### config.mk
export PLATFORM = asap7
export DESIGN_NAME = edge_event_serializer
export DESIGN_NICKNAME = d
export VERILOG_FILES = /design/src/rtl/edge_evt_pkg.sv /design/src/rtl/edge_rr_pick.sv /design/src/rtl/edge_event_serializer.sv
export SDC_FILE = /design/constraint.sdc
export NUM_CORES = 1
export LEC_CHECK = 0
export ABC_AREA = 1
export BUFFER_PORTS_ARGS = -buffer_cell BUFx4_ASAP7_75t_R
export CAP_MARGIN = 20
export CORE_ASPECT_RATIO = 1.25
export CORE_MARGIN = 0.5
export CORE_UTILIZATION = 24
export CORNER = BC
export DETAILED_ROUTE_END_ITERATION = 10
export PLACE_DENSITY = 0.39
export SLEW_MARGIN = 20
export SYNTH_ARGS = -nofsm -noshare
export SYNTH_HDL_FRONTEND = slang
export SYNTH_SLANG_ARGS = --single-unit
### constraint.sdc
# times in ps, capacitances in fF
create_clock -name clk -period 1055 [get_ports clk]
set_clock_uncertainty 15 [all_clocks]
set_input_delay 52.75 -clock clk [delete_from_list [all_inputs] [get_ports clk]]
set_output_delay 52.75 -clock clk [all_outputs]
set_load 1 [all_outputs]
### src/rtl/edge_evt_pkg.sv
// Shared types and defaults for the edge event serializer.
package edge_evt_pkg;

    localparam int unsigned EDGE_WIDTH = 32;
    localparam int unsigned EDGE_IDX_W = $clog2(EDGE_WIDTH);

    typedef enum logic {
        IDLE,
        HOLD
    } evt_state_e;

    typedef logic [EDGE_IDX_W-1:0] edge_idx_t;

endpackage

### src/rtl/edge_rr_pick.sv
// Combinational round-robin picker: first set request at or above ptr_i, wrapping.
module edge_rr_pick #(
    parameter int unsigned WIDTH = 32
) (
    input  logic [WIDTH-1:0]         req_i,
    input  logic [$clog2(WIDTH)-1:0] ptr_i,
    output logic                     any_o,
    output logic [$clog2(WIDTH)-1:0] idx_o
);

    localparam int unsigned IDX_W = $clog2(WIDTH);

    logic [WIDTH-1:0] rot;
    logic [IDX_W-1:0] off;

    // Rotate so ptr_i lands at bit 0, then find the lowest set bit.
    always_comb begin
        rot = '0;
        off = '0;
        for (int j = 0; j < WIDTH; j++) begin
            rot[j] = req_i[IDX_W'(IDX_W'(j) + ptr_i)];
        end
        for (int i = WIDTH - 1; i >= 0; i--) begin
            if (rot[i]) begin
                off = IDX_W'(i);
            end
        end
    end

    assign any_o = |req_i;
    // WIDTH is a power of two, so the IDX_W-bit sum wraps modulo WIDTH.
    assign idx_o = off + ptr_i;

endmodule

### src/rtl/edge_event_serializer.sv
// Serializes sticky edge flags into single-index valid/ready events, round-robin,
// reporting each flag once until it is re-armed.
module edge_event_serializer
    import edge_evt_pkg::*;
#(
    parameter int unsigned WIDTH = EDGE_WIDTH
) (
    input  logic                       clk,
    input  logic                       reset_n,
    input  logic [WIDTH-1:0]           edge_i,
    input  logic [WIDTH-1:0]           rearm_i,
    output logic                       evt_valid_o,
    input  logic                       evt_ready_i,
    output logic [$clog2(WIDTH)-1:0]   evt_idx_o,
    output logic [$clog2(WIDTH):0]     pend_cnt_o
);

    localparam int unsigned IDX_W = $clog2(WIDTH);
    localparam int unsigned CNT_W = IDX_W + 1;

    evt_state_e       state_q, state_d;
    logic [WIDTH-1:0] served_q, served_d;
    logic [IDX_W-1:0] rr_ptr_q, rr_ptr_d;
    logic [IDX_W-1:0] evt_idx_q, evt_idx_d;
    logic [CNT_W-1:0] pend_cnt_q, pend_cnt_d;

    logic [WIDTH-1:0] pending;
    logic             pick_any;
    logic [IDX_W-1:0] pick_idx;
    logic             fire;

    assign pending = edge_i & ~served_q;

    edge_rr_pick #(
        .WIDTH (WIDTH)
    ) u_pick (
        .req_i (pending),
        .ptr_i (rr_ptr_q),
        .any_o (pick_any),
        .idx_o (pick_idx)
    );

    // A new event is latched from IDLE, or in HOLD when the current one is accepted.
    assign fire = pick_any && ((state_q == IDLE) || evt_ready_i);

    always_comb begin
        state_d   = state_q;
        served_d  = served_q & ~rearm_i;
        rr_ptr_d  = rr_ptr_q;
        evt_idx_d = evt_idx_q;

        case (state_q)
            IDLE: begin
                if (pick_any) begin
                    state_d = HOLD;
                end
            end
            HOLD: begin
                if (evt_ready_i && !pick_any) begin
                    state_d = IDLE;
                end
            end
            default: state_d = IDLE;
        endcase

        // Setting the served bit after the re-arm clear lets selection win a same-cycle re-arm.
        if (fire) begin
            served_d[pick_idx] = 1'b1;
            rr_ptr_d           = pick_idx + IDX_W'(1);
            evt_idx_d          = pick_idx;
        end
    end

    always_comb begin
        pend_cnt_d = '0;
        for (int i = 0; i < WIDTH; i++) begin
            pend_cnt_d = pend_cnt_d + CNT_W'(pending[i]);
        end
    end

    always_ff @(posedge clk or negedge reset_n) begin
        if (!reset_n) begin
            state_q    <= IDLE;
            served_q   <= '0;
            rr_ptr_q   <= '0;
            evt_idx_q  <= '0;
            pend_cnt_q <= '0;
        end else begin
            state_q    <= state_d;
            served_q   <= served_d;
            rr_ptr_q   <= rr_ptr_d;
            evt_idx_q  <= evt_idx_d;
            pend_cnt_q <= pend_cnt_d;
        end
    end

    assign evt_valid_o = (state_q == HOLD);
    assign evt_idx_o   = evt_idx_q;
    assign pend_cnt_o  = pend_cnt_q;

endmodule
### asap7_excerpts/config.mk
# Excerpt of asap7/config.mk
# A value set with ?= is a default, which the design's own settings replace.
export DONT_USE_CELLS          = *x1p*_ASAP7* *xp*_ASAP7*
export DONT_USE_CELLS          += SDF* ICG*
export MIN_ROUTING_LAYER       ?= M2
export MIN_CLK_ROUTING_LAYER   ?= M4
export MAX_ROUTING_LAYER       ?= M7
### asap7_excerpts/tech.lef
# Excerpt of asap7/lef/asap7_tech_1x_201209.lef
LAYER M2
  TYPE ROUTING ;
  DIRECTION HORIZONTAL ;
  WIDTH 0.018 ;
  PITCH 0.045 0.036 ;
END M2
LAYER M3
  TYPE ROUTING ;
  DIRECTION VERTICAL ;
  PITCH 0.036 ;
  WIDTH 0.018 ;
END M3
LAYER M4
  TYPE ROUTING ;
  DIRECTION HORIZONTAL ;
  PITCH 0.048 ;
  WIDTH 0.024 ;
END M4
LAYER M5
  TYPE ROUTING ;
  DIRECTION VERTICAL ;
  PITCH 0.048 ;
  WIDTH 0.024 ;
END M5
LAYER M6
  TYPE ROUTING ;
  DIRECTION HORIZONTAL ;
  PITCH 0.064 ;
  WIDTH 0.032 ;
END M6
LAYER M7
  TYPE ROUTING ;
  DIRECTION VERTICAL ;
  PITCH 0.064 ;
  WIDTH 0.032 ;
  TYPE ROUTING ;
  DIRECTION VERTICAL ;
END M7
# Excerpt of asap7/lef/asap7sc7p5t_28_R_1x_220121a.lef
SITE asap7sc7p5t
  CLASS CORE ;
  SIZE 0.054 BY 0.270 ;
END asap7sc7p5t
### asap7_excerpts/setRC.tcl
# Excerpt of asap7/setRC.tcl
# kohm/um and fF/um, for estimates until the routed wires are extracted.
set_layer_rc -layer M2 -resistance 4.62311E-02 -capacitance 1.84542E-01
set_layer_rc -layer M3 -resistance 3.63251E-02 -capacitance 1.53955E-01
set_layer_rc -layer M4 -resistance 2.03083E-02 -capacitance 1.89434E-01
set_layer_rc -layer M5 -resistance 1.93005E-02 -capacitance 1.71593E-01
set_layer_rc -layer M6 -resistance 1.18619E-02 -capacitance 1.76146E-01
set_layer_rc -layer M7 -resistance 1.25311E-02 -capacitance 1.47030E-01
set_wire_rc -signal -resistance 3.23151E-02 -capacitance 1.73323E-01
set_wire_rc -clock -resistance 5.13971E-02 -capacitance 1.44549E-01
### asap7_excerpts/cells.lib
/* Parts of the Liberty data used for synthesis and timing (excerpt, values as in the source). It
   holds, for a selection of cell families, the type with the most total area after synthesis of run
   1. Some cells of the worst setup path after layout of run 1 are included. Some of that path's
   arcs have their delay table, in full. Of an arc's conditions, only those that set its delay on
   the path are kept. Units and nominal conditions, the same in each file, are given once.
   Everything else is left out. */
/* asap7/lib/NLDM/asap7sc7p5t_AO_RVT_FF_nldm_211120.lib.gz */
library (asap7sc7p5t_AO_RVT_FF_nldm_211120) {
  delay_model : table_lookup;
  capacitive_load_unit (1,ff);
  leakage_power_unit : "1pW";
  time_unit : "1ps";
  voltage_unit : "1V";
  nom_temperature : 0;
  nom_voltage : 0.77;
  operating_conditions (PVT_0P77V_0C) {
    process : 1;
    temperature : 0;
    voltage : 0.77;
  }
  cell (AOI21x1_ASAP7_75t_R) {
    area : 0.11664;
    leakage_power () {
      value : 80.7926;
    }
    pin (Y) {
      direction : output;
      function : "(!A1 * !B) + (!A2 * !B)";
      max_capacitance : 23.04;
    }
    pin (A1) {
      direction : input;
      capacitance : 1.23979;
    }
    pin (A2) {
      direction : input;
      capacitance : 1.08977;
    }
    pin (B) {
      direction : input;
      capacitance : 1.24162;
    }
  }
}
/* asap7/lib/NLDM/asap7sc7p5t_OA_RVT_FF_nldm_211120.lib.gz */
library (asap7sc7p5t_OA_RVT_FF_nldm_211120) {
  cell (OAI21x1_ASAP7_75t_R) {
    area : 0.11664;
    leakage_power () {
      value : 91.5746;
    }
    pin (Y) {
      direction : output;
      function : "(!A1 * !A2) + (!B)";
      max_capacitance : 46.08;
    }
    pin (A1) {
      direction : input;
      capacitance : 1.23921;
    }
    pin (A2) {
      direction : input;
      capacitance : 1.07892;
    }
    pin (B) {
      direction : input;
      capacitance : 1.37889;
    }
  }
}
/* asap7/lib/NLDM/asap7sc7p5t_SIMPLE_RVT_FF_nldm_211120.lib.gz */
library (asap7sc7p5t_SIMPLE_RVT_FF_nldm_250407) {
  lu_table_template (delay_template_7x7) {
    variable_1 : input_net_transition;
    variable_2 : total_output_net_capacitance;
  }
  cell (FAx1_ASAP7_75t_R) {
    area : 0.20412;
    pin (CON) {
      direction : output;
      function : "(!A * !B) + (!A * !CI) + (!B * !CI)";
      max_capacitance : 46.08;
      timing () {
        related_pin : "B";
        timing_sense : negative_unate;
        timing_type : combinational;
        when : "(!A * CI)";
        cell_rise (delay_template_7x7) {
          index_1 ("5, 10, 20, 40, 80, 160, 320");
          index_2 ("0.72, 1.44, 2.88, 5.76, 11.52, 23.04, 46.08");
          values ( \
            "14.9759, 18.8182, 26.2972, 41.0202, 70.279, 128.663, 245.347", \
            "16.3148, 20.2073, 27.7432, 42.5337, 71.8352, 130.242, 246.927", \
            "19.2649, 23.1567, 30.7468, 45.6211, 74.9843, 133.427, 250.156", \
            "24.4961, 29.095, 36.9912, 51.918, 81.3386, 139.82, 256.619", \
            "31.6941, 37.6216, 47.7828, 64.6741, 94.174, 152.795, 269.568", \
            "41.9526, 49.5705, 62.6041, 84.5851, 119.745, 178.89, 295.66", \
            "57.4258, 66.7997, 83.5005, 111.883, 157.553, 229.452, 348.176" \
          );
        }
      }
    }
    pin (SN) {
      direction : output;
      function : "(A * B * !CI) + (A * !B * CI) + (!A * B * CI) + (!A * !B * !CI)";
      max_capacitance : 46.08;
    }
    pin (A) {
      direction : input;
      capacitance : 2.04328;
    }
    pin (B) {
      direction : input;
      capacitance : 2.24198;
    }
    pin (CI) {
      direction : input;
      capacitance : 1.65129;
    }
  }
  cell (NAND2x1_ASAP7_75t_R) {
    area : 0.08748;
    cell_leakage_power : 73.0228;
    leakage_power () {
      value : 73.0228;
    }
    pin (Y) {
      direction : output;
      function : "(!A) + (!B)";
      max_capacitance : 46.08;
    }
    pin (A) {
      direction : input;
      capacitance : 1.07898;
    }
    pin (B) {
      direction : input;
      capacitance : 1.08055;
    }
  }
  cell (NAND3x1_ASAP7_75t_R) {
    area : 0.16038;
    pin (Y) {
      direction : output;
      function : "(!A) + (!B) + (!C)";
      max_capacitance : 46.08;
      timing () {
        related_pin : "C";
        timing_sense : negative_unate;
        timing_type : combinational;
        cell_fall (delay_template_7x7) {
          index_1 ("5, 10, 20, 40, 80, 160, 320");
          index_2 ("0.72, 1.44, 2.88, 5.76, 11.52, 23.04, 46.08");
          values ( \
            "6.81471, 8.27248, 11.1331, 16.8085, 28.1252, 50.7352, 95.9427", \
            "7.61609, 9.1449, 12.0275, 17.721, 29.04, 51.6529, 96.8846", \
            "8.58917, 10.2471, 13.3538, 19.1891, 30.5305, 53.1553, 98.372", \
            "9.70451, 11.632, 15.084, 21.3858, 33.1629, 55.7966, 101.017", \
            "10.3436, 12.8769, 17.1311, 24.4299, 37.2517, 60.8461, 106.09", \
            "9.0384, 12.6333, 18.5183, 27.854, 42.9072, 68.8157, 116.055", \
            "2.81556, 8.09853, 16.5202, 29.4924, 49.1023, 79.8657, 132.189" \
          );
        }
      }
    }
    pin (A) {
      direction : input;
      capacitance : 1.42068;
    }
    pin (B) {
      direction : input;
      capacitance : 1.38196;
    }
    pin (C) {
      direction : input;
      capacitance : 1.33341;
    }
  }
}
/* asap7/lib/NLDM/asap7sc7p5t_SEQ_RVT_FF_nldm_220123.lib */
library (asap7sc7p5t_SEQ_RVT_FF_nldm_220123) {
  cell (DFFASRHQNx1_ASAP7_75t_R) {
    area : 0.37908;
    leakage_power () {
      value : 190.671;
    }
    pin (QN) {
      direction : output;
      function : "IQN";
      max_capacitance : 46.08;
    }
    pin (CLK) {
      direction : input;
      capacitance : 0.503152;
    }
    pin (D) {
      direction : input;
      capacitance : 0.623429;
    }
    pin (RESETN) {
      direction : input;
      capacitance : 0.802909;
    }
    pin (SETN) {
      direction : input;
      capacitance : 1.16446;
    }
    ff (IQN,IQNN) {
      clear : "!SETN";
      clocked_on : "CLK";
      next_state : "!D";
      preset : "!RESETN";
    }
  }
}
The excerpt's cells in the synthesized netlist of run 1:

Instances and area
* AOI21x1: count 168, area of all instances 19.596 um^2
* DFFASRHQNx1: count 49, area of all instances 18.575 um^2
* OAI21x1: count 130, area of all instances 15.163 um^2
* NAND2x1: count 98, area of all instances 8.573 um^2
* FAx1: count 28, area of all instances 5.715 um^2
* NAND3x1: count 4, area of all instances 0.642 um^2
* types not in the excerpt (31): count 567, area of all instances 47.225 um^2
* all cells: count 1044, area of all instances 115.488 um^2

Cell delays on the worst setup path of the routed design of run 1:

Extracted parasitics: loads include the wires, and delays are computed at the effective capacitance, not at the whole load.

* kind: flip-flop to flip-flop
* launch clock arrival: 38.6 ps

Arcs
* DFFASRHQNx1: timing arc CLK->QN, edges rise->rise, input wire delay 0.0 ps, input slew 14.4 ps, fanout 8, load capacitance 11.49 fF, cell delay 74.5 ps, arrival at the output 113.1 ps
* INVx1: timing arc A->Y, edges rise->fall, input wire delay 1.0 ps, input slew 78.9 ps, fanout 1, load capacitance 0.70 fF, cell delay 11.4 ps, arrival at the output 125.6 ps
* BUFx3: timing arc A->Y, edges fall->fall, input wire delay 0.0 ps, input slew 16.3 ps, fanout 24, load capacitance 32.83 fF, cell delay 32.8 ps, arrival at the output 158.4 ps
* NAND2x1: timing arc A->Y, edges fall->rise, input wire delay 9.9 ps, input slew 71.9 ps, fanout 5, load capacitance 4.25 fF, cell delay 36.9 ps, arrival at the output 205.2 ps
* AND2x2: timing arc A->Y, edges rise->rise, input wire delay 0.2 ps, input slew 44.4 ps, fanout 12, load capacitance 14.81 fF, cell delay 37.5 ps, arrival at the output 242.9 ps
* INVx1: timing arc A->Y, edges rise->fall, input wire delay 2.6 ps, input slew 52.4 ps, fanout 12, load capacitance 15.21 fF, cell delay 52.1 ps, arrival at the output 297.6 ps
* AOI21x1: timing arc B->Y, edges fall->rise, input wire delay 3.0 ps, input slew 86.4 ps, fanout 2, load capacitance 1.93 fF, cell delay 26.0 ps, arrival at the output 326.6 ps
* INVx1: timing arc A->Y, edges rise->fall, input wire delay 0.2 ps, input slew 31.6 ps, fanout 2, load capacitance 1.96 fF, cell delay 13.6 ps, arrival at the output 340.3 ps
* AO21x1: timing arc A1->Y, edges fall->fall, input wire delay 0.1 ps, input slew 17.4 ps, fanout 1, load capacitance 0.58 fF, cell delay 17.5 ps, arrival at the output 357.9 ps
* AND2x2: timing arc A->Y, edges fall->fall, input wire delay 0.0 ps, input slew 7.3 ps, fanout 2, load capacitance 2.50 fF, cell delay 17.0 ps, arrival at the output 375.0 ps
* NOR2x1: timing arc B->Y, edges fall->rise, input wire delay 0.4 ps, input slew 10.2 ps, fanout 1, load capacitance 0.66 fF, cell delay 7.2 ps, arrival at the output 382.7 ps
* AO21x1: timing arc B->Y, edges rise->rise, input wire delay 0.0 ps, input slew 8.5 ps, fanout 4, load capacitance 4.63 fF, cell delay 21.5 ps, arrival at the output 404.2 ps
* [... 8 more ...]
* AOI21x1: timing arc A2->Y, edges rise->fall, input wire delay 0.1 ps, input slew 14.3 ps, fanout 1, load capacitance 1.20 fF, cell delay 8.6 ps, arrival at the output 494.3 ps
* OAI21x1: timing arc A2->Y, edges fall->rise, input wire delay 0.1 ps, input slew 11.2 ps, fanout 1, load capacitance 1.15 fF, cell delay 10.1 ps, arrival at the output 504.5 ps
* AOI21x1: timing arc A2->Y, edges rise->fall, input wire delay 0.1 ps, input slew 13.4 ps, fanout 1, load capacitance 1.15 fF, cell delay 8.4 ps, arrival at the output 513.0 ps
* OAI21x1: timing arc A2->Y, edges fall->rise, input wire delay 0.1 ps, input slew 12.2 ps, fanout 1, load capacitance 2.92 fF, cell delay 15.0 ps, arrival at the output 528.0 ps
* NAND3x2: timing arc A->Y, edges rise->fall, input wire delay 0.2 ps, input slew 23.3 ps, fanout 5, load capacitance 8.00 fF, cell delay 16.5 ps, arrival at the output 544.7 ps
* FAx1: timing arc B->CON, edges fall->rise, input wire delay 1.0 ps, input slew 43.5 ps, fanout 3, load capacitance 3.83 fF, cell delay 42.8 ps, arrival at the output 588.6 ps
* FAx1: timing arc B->SN, edges rise->fall, input wire delay 0.2 ps, input slew 65.3 ps, fanout 7, load capacitance 11.16 fF, cell delay 166.6 ps, arrival at the output 755.4 ps
* INVx1: timing arc A->Y, edges fall->rise, input wire delay 1.5 ps, input slew 221.2 ps, fanout 5, load capacitance 8.56 fF, cell delay 77.0 ps, arrival at the output 834.0 ps
* AND2x2: timing arc B->Y, edges rise->rise, input wire delay 0.5 ps, input slew 101.9 ps, fanout 1, load capacitance 1.37 fF, cell delay 28.1 ps, arrival at the output 862.6 ps
* NAND3x1: timing arc C->Y, edges rise->fall, input wire delay 0.1 ps, input slew 10.5 ps, fanout 2, load capacitance 2.45 fF, cell delay 11.1 ps, arrival at the output 873.8 ps
* XOR2x2: timing arc A->Y, edges fall->fall, input wire delay 0.2 ps, input slew 25.2 ps, fanout 1, load capacitance 1.16 fF, cell delay 24.3 ps, arrival at the output 898.3 ps
* AOI21x1: timing arc A2->Y, edges fall->rise, input wire delay 0.1 ps, input slew 8.1 ps, fanout 1, load capacitance 0.67 fF, cell delay 8.2 ps, arrival at the output 906.6 ps

* arrival: 906.7 ps
* data required time: 1067.5 ps
* setup slack: 160.8 ps

==> results of run 1 <==
==> cell families after synthesis <==
kind of cell / after synthesis / synth area share [%]
DFF: 49 / 16.1
xor gates and xnor gates: 29 / 4.03
adders and majority gates: 28 / 4.95
buffers and inverters: 227 / 10.7
other: 1 / 0.0379
and+or+nand+nor: 267 / 21.9
AOI/OAI and AO/OA: 443 / 42.3
==> state kept, by name, summed over array words and instances, names as in the netlist <==
register,flops
rr_ptr_q,5
served_q,32
evt_valid_o,1
evt_idx_o,5
pend_cnt_o,6
==> cell type report <==
type	count	area share, %
Tie cell	49	1.66
Tap cell	180	4.07
Inverter	192	6.63
Clock inverter	2	0.147
Multi-Input combinational cell	767	65.6
Timing Repair Buffer	83	6.55
Clock buffer	6	0.860
Sequential cell	49	14.4
==> worst max-delay path, delay by kind of cell (launching register included) <==
kind	cells	cell delay [ps]
AOI/OAI and AO/OA	15	184
xor gates and xnor gates	1	24
adders and majority gates	2	209
buffers and inverters	6	198
DFF	1	74
and+or+nand+nor	7	154
==> worst max-delay path by stage <==
stage / from / slack (ps) / to / depth (start not counted)
after floorplan: rr_ptr_q[1] / 434 / rr_ptr_q[3] / 32
after global placement: rr_ptr_q[1] / 172 / rr_ptr_q[3] / 31
after detailed placement: rr_ptr_q[1] / 165 / rr_ptr_q[3] / 31
after CTS: rr_ptr_q[1] / 165 / rr_ptr_q[3] / 31
after global routing: rr_ptr_q[1] / 123 / rr_ptr_q[3] / 32
final: rr_ptr_q[1] / 161 / rr_ptr_q[3] / 31
==> routing by layer <==
layer | vias to the layer above | wire (um)
M1 | 3509 | -
M2 | 5254 | 1420
M3 | 312 | 1950
M4 | 47 | 109
M5 | 0 | 40
M6 | 0 | 0
M7 | - | 0
==> layout by cell type (no fill, tap or decap), types with 3 or more instances in the layout <==
cell type	n
NOR2x1	64
NAND3x1	4
OA21x2	31
NAND2x1	98
INVx3	3
BUFx4	78
XNOR2x2	3
BUFx3	3
TIEHIx1	49
FAx1	28
OAI22x1	16
OR2x2	16
INVx1	185
DFFASRHQNx1	49
AOI21x1	168
AND3x1	13
NOR2x2	4
OAI21x1	130
AND5x1	5
INVx2	4
NAND2x2	11
AND2x2	41
XOR2x2	26
BUFx8	5
AO21x1	95
==> stage by stage <==
| step | util (%) | hold WS (ps) | cells | worst slack [ps] | instance area [sq um] |
|---|---|---|---|---|---|
| after global placement | 26.8 | 25.1 | 1319 | 172 | 127 |
| after CTS | 27.1 | 3.15 | 1327 | 165 | 129 |
| after floorplan | - | 20.8 | 1092 | 434 | 118 |
| final | 27.1 | 4.66 | 1328 | 161 | 129 |
| after global routing | 27.1 | 2.12 | 1328 | 123 | 129 |
| after detailed placement | 26.8 | 25.5 | 1319 | 165 | 127 |
==> out/metrics.cfg, run 1 <==
[critical_path]
cp.required_ps = 1067
end_kind = flop
max_stage_delay_ps = 167
reg2reg_slack_ps = 161
critPathKind = reg2reg
cp-start-kind = flop
rr_worst_depth = 31
cp_slowest_cell = FAx1
cpMostUsedCell = AOI21x1
rr_endpoint = rr_ptr_q[3]
reg2reg_from = rr_ptr_q[1]
crit_arrival_ps = 907
critPathMaxFanout = 24

[place]
gp_congestion = 0.564
dp_hpwl_um = 3040
portBuffers = 78

[floorplan]
die_h_um = 25.5
num_rows = 90
dieArea_sq_um = 526
dieWidth_um = 20.6
core-area_sq_um = 475
ioPinCount = 79
initial_utilization_pct = 24.3

[yosys]
synth_top_area_cell = AOI21x1
netlist_area_sq_um = 115
synth_top_cell_area_share_pct = 17.0
ys_seq_area_share_pct = 16.1
ys_async_sr_fraction_pct = 100
ys_top_cells_by_count = INVx1, AOI21x1, OAI21x1
ys.flop_type = DFFASRHQNx1
syn-instance-count = 1044
synth.most_common_cell = INVx1
synth_cell_types = 37
synth_seq_cells = 49
avgSynthCellArea_sq_um = 0.111
synth_area_leaders = AOI21x1, DFFASRHQNx1, OAI21x1, NAND2x1, AO21x1
yosys_warnings = 1

[clock_network]
cts.repair.resized = 0
clock_path_buffers = 2
cts_buffers = 5
insertion_delay_ps = 41
h-tree-depth = 2
clock-sinks = 49
cts_tree = built
clockRootBuffer = BUFx8
clk_pin_slew_ps = 19
postCtsHoldBufs = 0
post-cts-setup-buffer-count = 0

[timing]
fmax_mhz = 1120
setup_viol = 0
tightest_slew_ps = 234
relSlewSlack_pct = 26.7
min_period_over_period_pct = 84.8
rsz0062_at_grt = no
tns_ps = 0
slew_viol_final = 0
fin_crit_ps = 894
hold_viol = 0

[worst_hold_path]
hp-start = rearm_i[28]
hold-path-endpoint = served_q[28]
min_delay_path_depth = 2
min_path_type = in2reg

[routing]
postRouteAntennaNets = 0
drt-total-wl_um = 3520
drc_errors = 0
vias = 9122
drt-wirelength-per-cell_um = 2.65
firstDrtPassIters = 3
routed_via_density = 6.87
drtIter0Drc = 135

[layout]
fill_cells = 2326
multi_input_area_sq_um = 84.6
final_nets = 1242
n_antenna_cell = 0
syn_to_final_growth_pct = 11.5
drive_above_1_share_pct = 20.8
seqCellArea_sq_um = 18.6

[run]
cap_viol_max_count = 0

[grt]
m4_usage_pct = 0.793
grt_pass1_vias = 8301
grt_overflow_total = 0
grt_use_total_pct = 8.17
top_usage_layer = M3
grt_max_degree = 50
grt.m2_usage_pct = 18.2
grt_pass1_wl_um = 5130
grt_util_m3_pct = 18.8

[outcome]
status = complete, no violations

Power of run 1 is not shown: default switching activity piles up to over one toggle a cycle in this logic, so the estimate is an artifact.
==> run 2: changes to the inputs <==
Settings changed: ABC_AREA 1 to 0.
Clock period 1055 ps to 920 ps, I/O delays scaled along.
==> out/metrics.cfg, run 2 <==
[outcome]
status = complete, no violations

[yosys]
yosys_warnings = 1
synth_comb_area_leader = simple AND/OR/NAND/NOR gates
synth-simple-area-share_pct = 37.5
avgSynthCellArea_sq_um = 0.125
synth_xor_area_share_pct = 6.80
synth_cell_types = 44
netlist_area_sq_um = 111
synth_top_cell_area_share_pct = 16.8
ys_async_sr_fraction_pct = 100
synth_area_leaders = DFFASRHQNx1, AND3x1, XNOR2x2, OR3x1, FAx1
synth_top_area_cell = DFFASRHQNx1
ys_seq_area_share_pct = 16.8
synth_seq_cells = 49
ys.flop_type = DFFASRHQNx1
synth.most_common_cell = AND3x1
synth_compound_area_share_pct = 26.7
synthAdderAreaFrac_pct = 5.16
syn-instance-count = 889
ys_top_cells_by_count = AND3x1, INVx1, OR3x1

[clock_network]
cts_buffers = 5
post-cts-setup-buffer-count = 0
clockRootBuffer = BUFx8
clock-sinks = 49
clock_path_buffers = 2
cts_tree = built
insertion_delay_ps = 38
clk_pin_slew_ps = 14
h-tree-depth = 2

[layout]
n_antenna_cell = 0
layout_commonest_cell = AND3x1
drive_above_1_share_pct = 31.6
regMostFlops = served_q
final_cell_mix = AND3x1, BUFx4, INVx1, OR3x1, AND2x2
fill_cells = 2149
final_nets = 1088
syn_to_final_growth_pct = 12.2
stdcell_area_sq_um = 124
seqCellArea_sq_um = 18.6
multi_input_area_sq_um = 84.3
fin_util_pct = 27.3
largest_reg_flops = 32

[place]
portBuffers = 78
dp_hpwl_um = 3100
place_area_sq_um = 122
gp_congestion = 0.562

[grt]
grt_max_degree = 52
grt_use_total_pct = 8.85
grt_pass1_vias = 8273
grt_overflow_total = 0
grt_pass1_wl_um = 5340

[floorplan]
ioPinCount = 79
num_rows = 88
dieWidth_um = 20.2
initial_utilization_pct = 24.3
die_h_um = 25.0
dieArea_sq_um = 506
core-area_sq_um = 455

[timing]
tightest_slew_ps = 144
min_period_over_period_pct = 76.6
setup_viol = 0
hold_viol = 0
fmax_mhz = 1420
relSlewSlack_pct = 55.1
fin_crit_ps = 705
rsz0062_at_grt = no
slew_viol_final = 0
tns_ps = 0

[critical_path]
crit_start = rr_ptr_q[0]
cp.required_ps = 928
end_kind = flop
critPathKind = reg2reg
crit_arrival_ps = 713
cp-start-kind = flop
critPathMaxFanout = 51
reg2reg_from = rr_ptr_q[0]

[routing]
drt-total-wl_um = 3700
routed_via_density = 7.78
vias = 9101
m3_length_um = 1990
postRouteAntennaNets = 0
firstDrtPassIters = 4
wl_m4_um = 159
drtIter0Drc = 192
drt-m2-wl_um = 1530
drt-wirelength-per-cell_um = 3.16
drc_errors = 0

[run]
cap_viol_max_count = 0

[worst_hold_path]
min_path_type = in2async

[run 2: cell count changes after synthesis, sizes merged, moves of 26 or more]
cell	before	now
AND3	16	97
NOR3	0	29
NOR2	68	30
OA211	1	27
XNOR2	3	44
INV	192	79
AO21	97	33
AOI21	168	14
OAI21	130	17
NAND2	109	41
OR3	1	79
[run 2: stage by stage]
stage               cells  setup slack [ps]  hold WS [ps]
global placement     1151               231          25.4
CTS                  1166               224       0.00351
finish               1170               215         0.736
detailed placement   1151               229          24.8
floorplan             937               364          14.1
global route         1170               195         0.182
[run 2: cells by family after synthesis]
group | Yosys count
simple gates | 420
buf+inv | 126
other cells | 1
flops | 49
xor+xnor | 47
fa+ha+maj | 28
compound gates | 218
[run 2: timing repair]
item | in CTS | in global routing
hold buffers | 7 | 4
setup endpoints to repair | 0 | 0
endpoints found under the hold margin | 7 | 4
gates resized for setup | 0 | 0
[run 2: layer usage]
layer	GRT usage [%]	part of all wire [%]
M2	20.8	41
M5	0.868	0.70
M7	0	0
M6	0	0
M4	0.811	4.3
M3	19.8	54
[run 2: worst max-delay path, cell delays in order (launching register included)]
cell         delay [ps]
DFFASRHQNx1          93
BUFx6f               44
INVx4                41
AOI21x1              36
AND2x2               29
OR3x1                26
AND3x1               20
OR3x1                28
AO21x1               19
AO21x1               14
AND4x1               16
AO21x1               19
OA21x2               18
OR3x1                25
FAx1                 38
INVx1                18
NAND2x1              14
AOI211x1             19
AO211x2              21
AO221x1              45
OR3x2                43
OAI22x1              14
[run 2: final cells by class]
class                   count  share of cell area (%)
multi-input cells         713                    67.8
flip-flops and latches     49                    14.9
repair buffers             96                    7.58
well taps                 176                    4.13
inverters                  79                    2.82
tie cells                  49                    1.72
clock buffers               6                   0.891
clock inverters             2                   0.117
[run 2: final timing paths]
path	depth (start not counted)	end	slack, ps
hold reg to reg	1	evt_idx_o[3]	25
setup / recovery	21	served_q[18]	215
setup reg to reg	21	served_q[18]	215
hold / removal	1	evt_valid_o	0.7
max in group asynchronous	1	pend_cnt_o[5]	854
min in group clk	2	served_q[9]	2
Power of run 2 is left out for the same reason.
==> run 3: changes to the inputs <==
Settings changed: PLACE_DENSITY 0.39 to 0.41.
Clock period 920 ps to 604 ps, I/O delays scaled along.
==> out/metrics.cfg, run 3 (synthesis results as in run 2) <==
[floorplan]
ioPinCount = 79
num_rows = 88
dieWidth_um = 20.2
die_h_um = 25.0
core-area_sq_um = 455
dieArea_sq_um = 506
initial_utilization_pct = 24.3

[critical_path]
cpMostUsedCell = XNOR2x2
reg2reg_slack_ps = 22
critPathBufInv = 3
critPathMaxFanout = 20
max_stage_delay_ps = 51
cp-start-kind = flop
rr_endpoint = served_q[26]
crit_path_cell_trace = BUFx3 -> AND2x2 -> XNOR2x2 -> NAND3x1 -> AND5x1 -> OA21x2 -> AO31x2 -> OR2x2 -> OA211x2 -> OAI21x1 -> AO21x1 -> OA21x2 -> OR3x1 -> FAx1 -> BUFx3 -> FAx1 -> XNOR2x2 -> XNOR2x2 -> INVx1 -> OR3x2 -> OAI22x1
crit_family = simple AND/OR/NAND/NOR gates
reg2reg_from = rr_ptr_q[0]
cp.required_ps = 613
crit_arrival_ps = 591
cp_slowest_cell = XNOR2x2
rr_worst_depth = 21
critPathKind = reg2reg
end_kind = flop

[place]
dp_hpwl_um = 3040
gp_congestion = 0.580
portBuffers = 78

[layout]
drive_above_1_share_pct = 36.4
largest_reg_flops = 32
final_nets = 1163
syn_to_final_growth_pct = 17.9
final_cell_mix = AND3x1, BUFx4, INVx1, OR3x1, BUFx2
n_antenna_cell = 0
regMostFlops = served_q
layout_commonest_cell = AND3x1

[timing]
tns_ps = 0
relSlewSlack_pct = 56.1
tightest_slew_ps = 140
setup_viol = 0
fin_crit_ps = 582
hold_viol = 0
fmax_mhz = 1720
min_period_over_period_pct = 96.3
slew_viol_final = 0
rsz0062_at_grt = no

[clock_network]
clock-sinks = 49
cts_buffers = 5
h-tree-depth = 2
clockRootBuffer = BUFx8
cts_tree = built
insertion_delay_ps = 39
clock_path_buffers = 2
clk_pin_slew_ps = 15

[grt]
grt_max_degree = 50
grt_overflow_total = 0
grt_use_total_pct = 8.49
grt_pass1_wl_um = 5190
grt_pass1_vias = 8618

[routing]
drt-total-wl_um = 3600
vias = 9377
drt-wirelength-per-cell_um = 2.89
drc_errors = 0
firstDrtPassIters = 4
drtIter0Drc = 176
postRouteAntennaNets = 0
routed_via_density = 7.53

[outcome]
status = complete, no violations

[worst_hold_path]
min_path_type = in2async

[run]
cap_viol_max_count = 0

[run 3: through the flow]
step | cells | worst slack (ps) | utilization [%] | instance area, sq um | hold slack, ps
after detailed placement | 1168 | 24.7 | 27.3 | 124 | 24.7
after global routing | 1245 | 2.01 | 28.7 | 131 | 6.26
after floorplan | 937 | 47.7 | - | 113 | -1.70
final | 1245 | 22.5 | 28.7 | 131 | 7.27
after CTS | 1242 | 21.9 | 28.6 | 130 | 0.623
after global placement | 1168 | 25.2 | 27.3 | 124 | 25.4
[run 3: per-layer routing]
layer / global-route usage, % / vias to the layer above / wire, um / part of all wire [%]
M6: 0 / 0 / 0 / 0
M2: 19.1 / 5503 / 1450 / 40
M4: 0.826 / 30 / 149 / 4.1
M3: 19.6 / 351 / 1980 / 55
M7: 0 / - / 0 / 0
M1: - / 3493 / - / -
M5: 0.860 / 0 / 28 / 0.78
[run 3: area by class of cell]
type	count	area [sq um]
timing repair buffer	170	15.6
sequential	49	18.6
inverter	79	3.51
clock buffer	6	1.11
clock inverter	2	0.190
tie	49	2.14
multi-input combinational	714	84.5
fill	2189	325
tap	176	5.13
[run 3: worst max path at each step]
stage / start / endpoint / slack (ps) / cells after the start
final: rr_ptr_q[0] / served_q[26] / 22 / 21
after global routing: rr_ptr_q[0] / rr_ptr_q[2] / 2 / 21
after CTS: rr_ptr_q[0] / served_q[23] / 22 / 21
after detailed placement: rr_ptr_q[0] / served_q[20] / 25 / 21
after global placement: rr_ptr_q[0] / served_q[23] / 25 / 21
after floorplan: rr_ptr_q[2] / rr_ptr_q[4] / 48 / 24
[run 3: what timing repair did]
item | in CTS | in global routing
setup buffers | 0 | 1
hold buffers | 66 | 1
setup endpoints to repair | 0 | 18
gates resized for setup | 0 | 1
endpoints found under the hold margin | 70 | 5
[run 3: worst min-delay path: stages]
cell,delay [ps]
BUFx2,10
BUFx2,11
BUFx4,34
Power of run 3 is left out for the same reason.
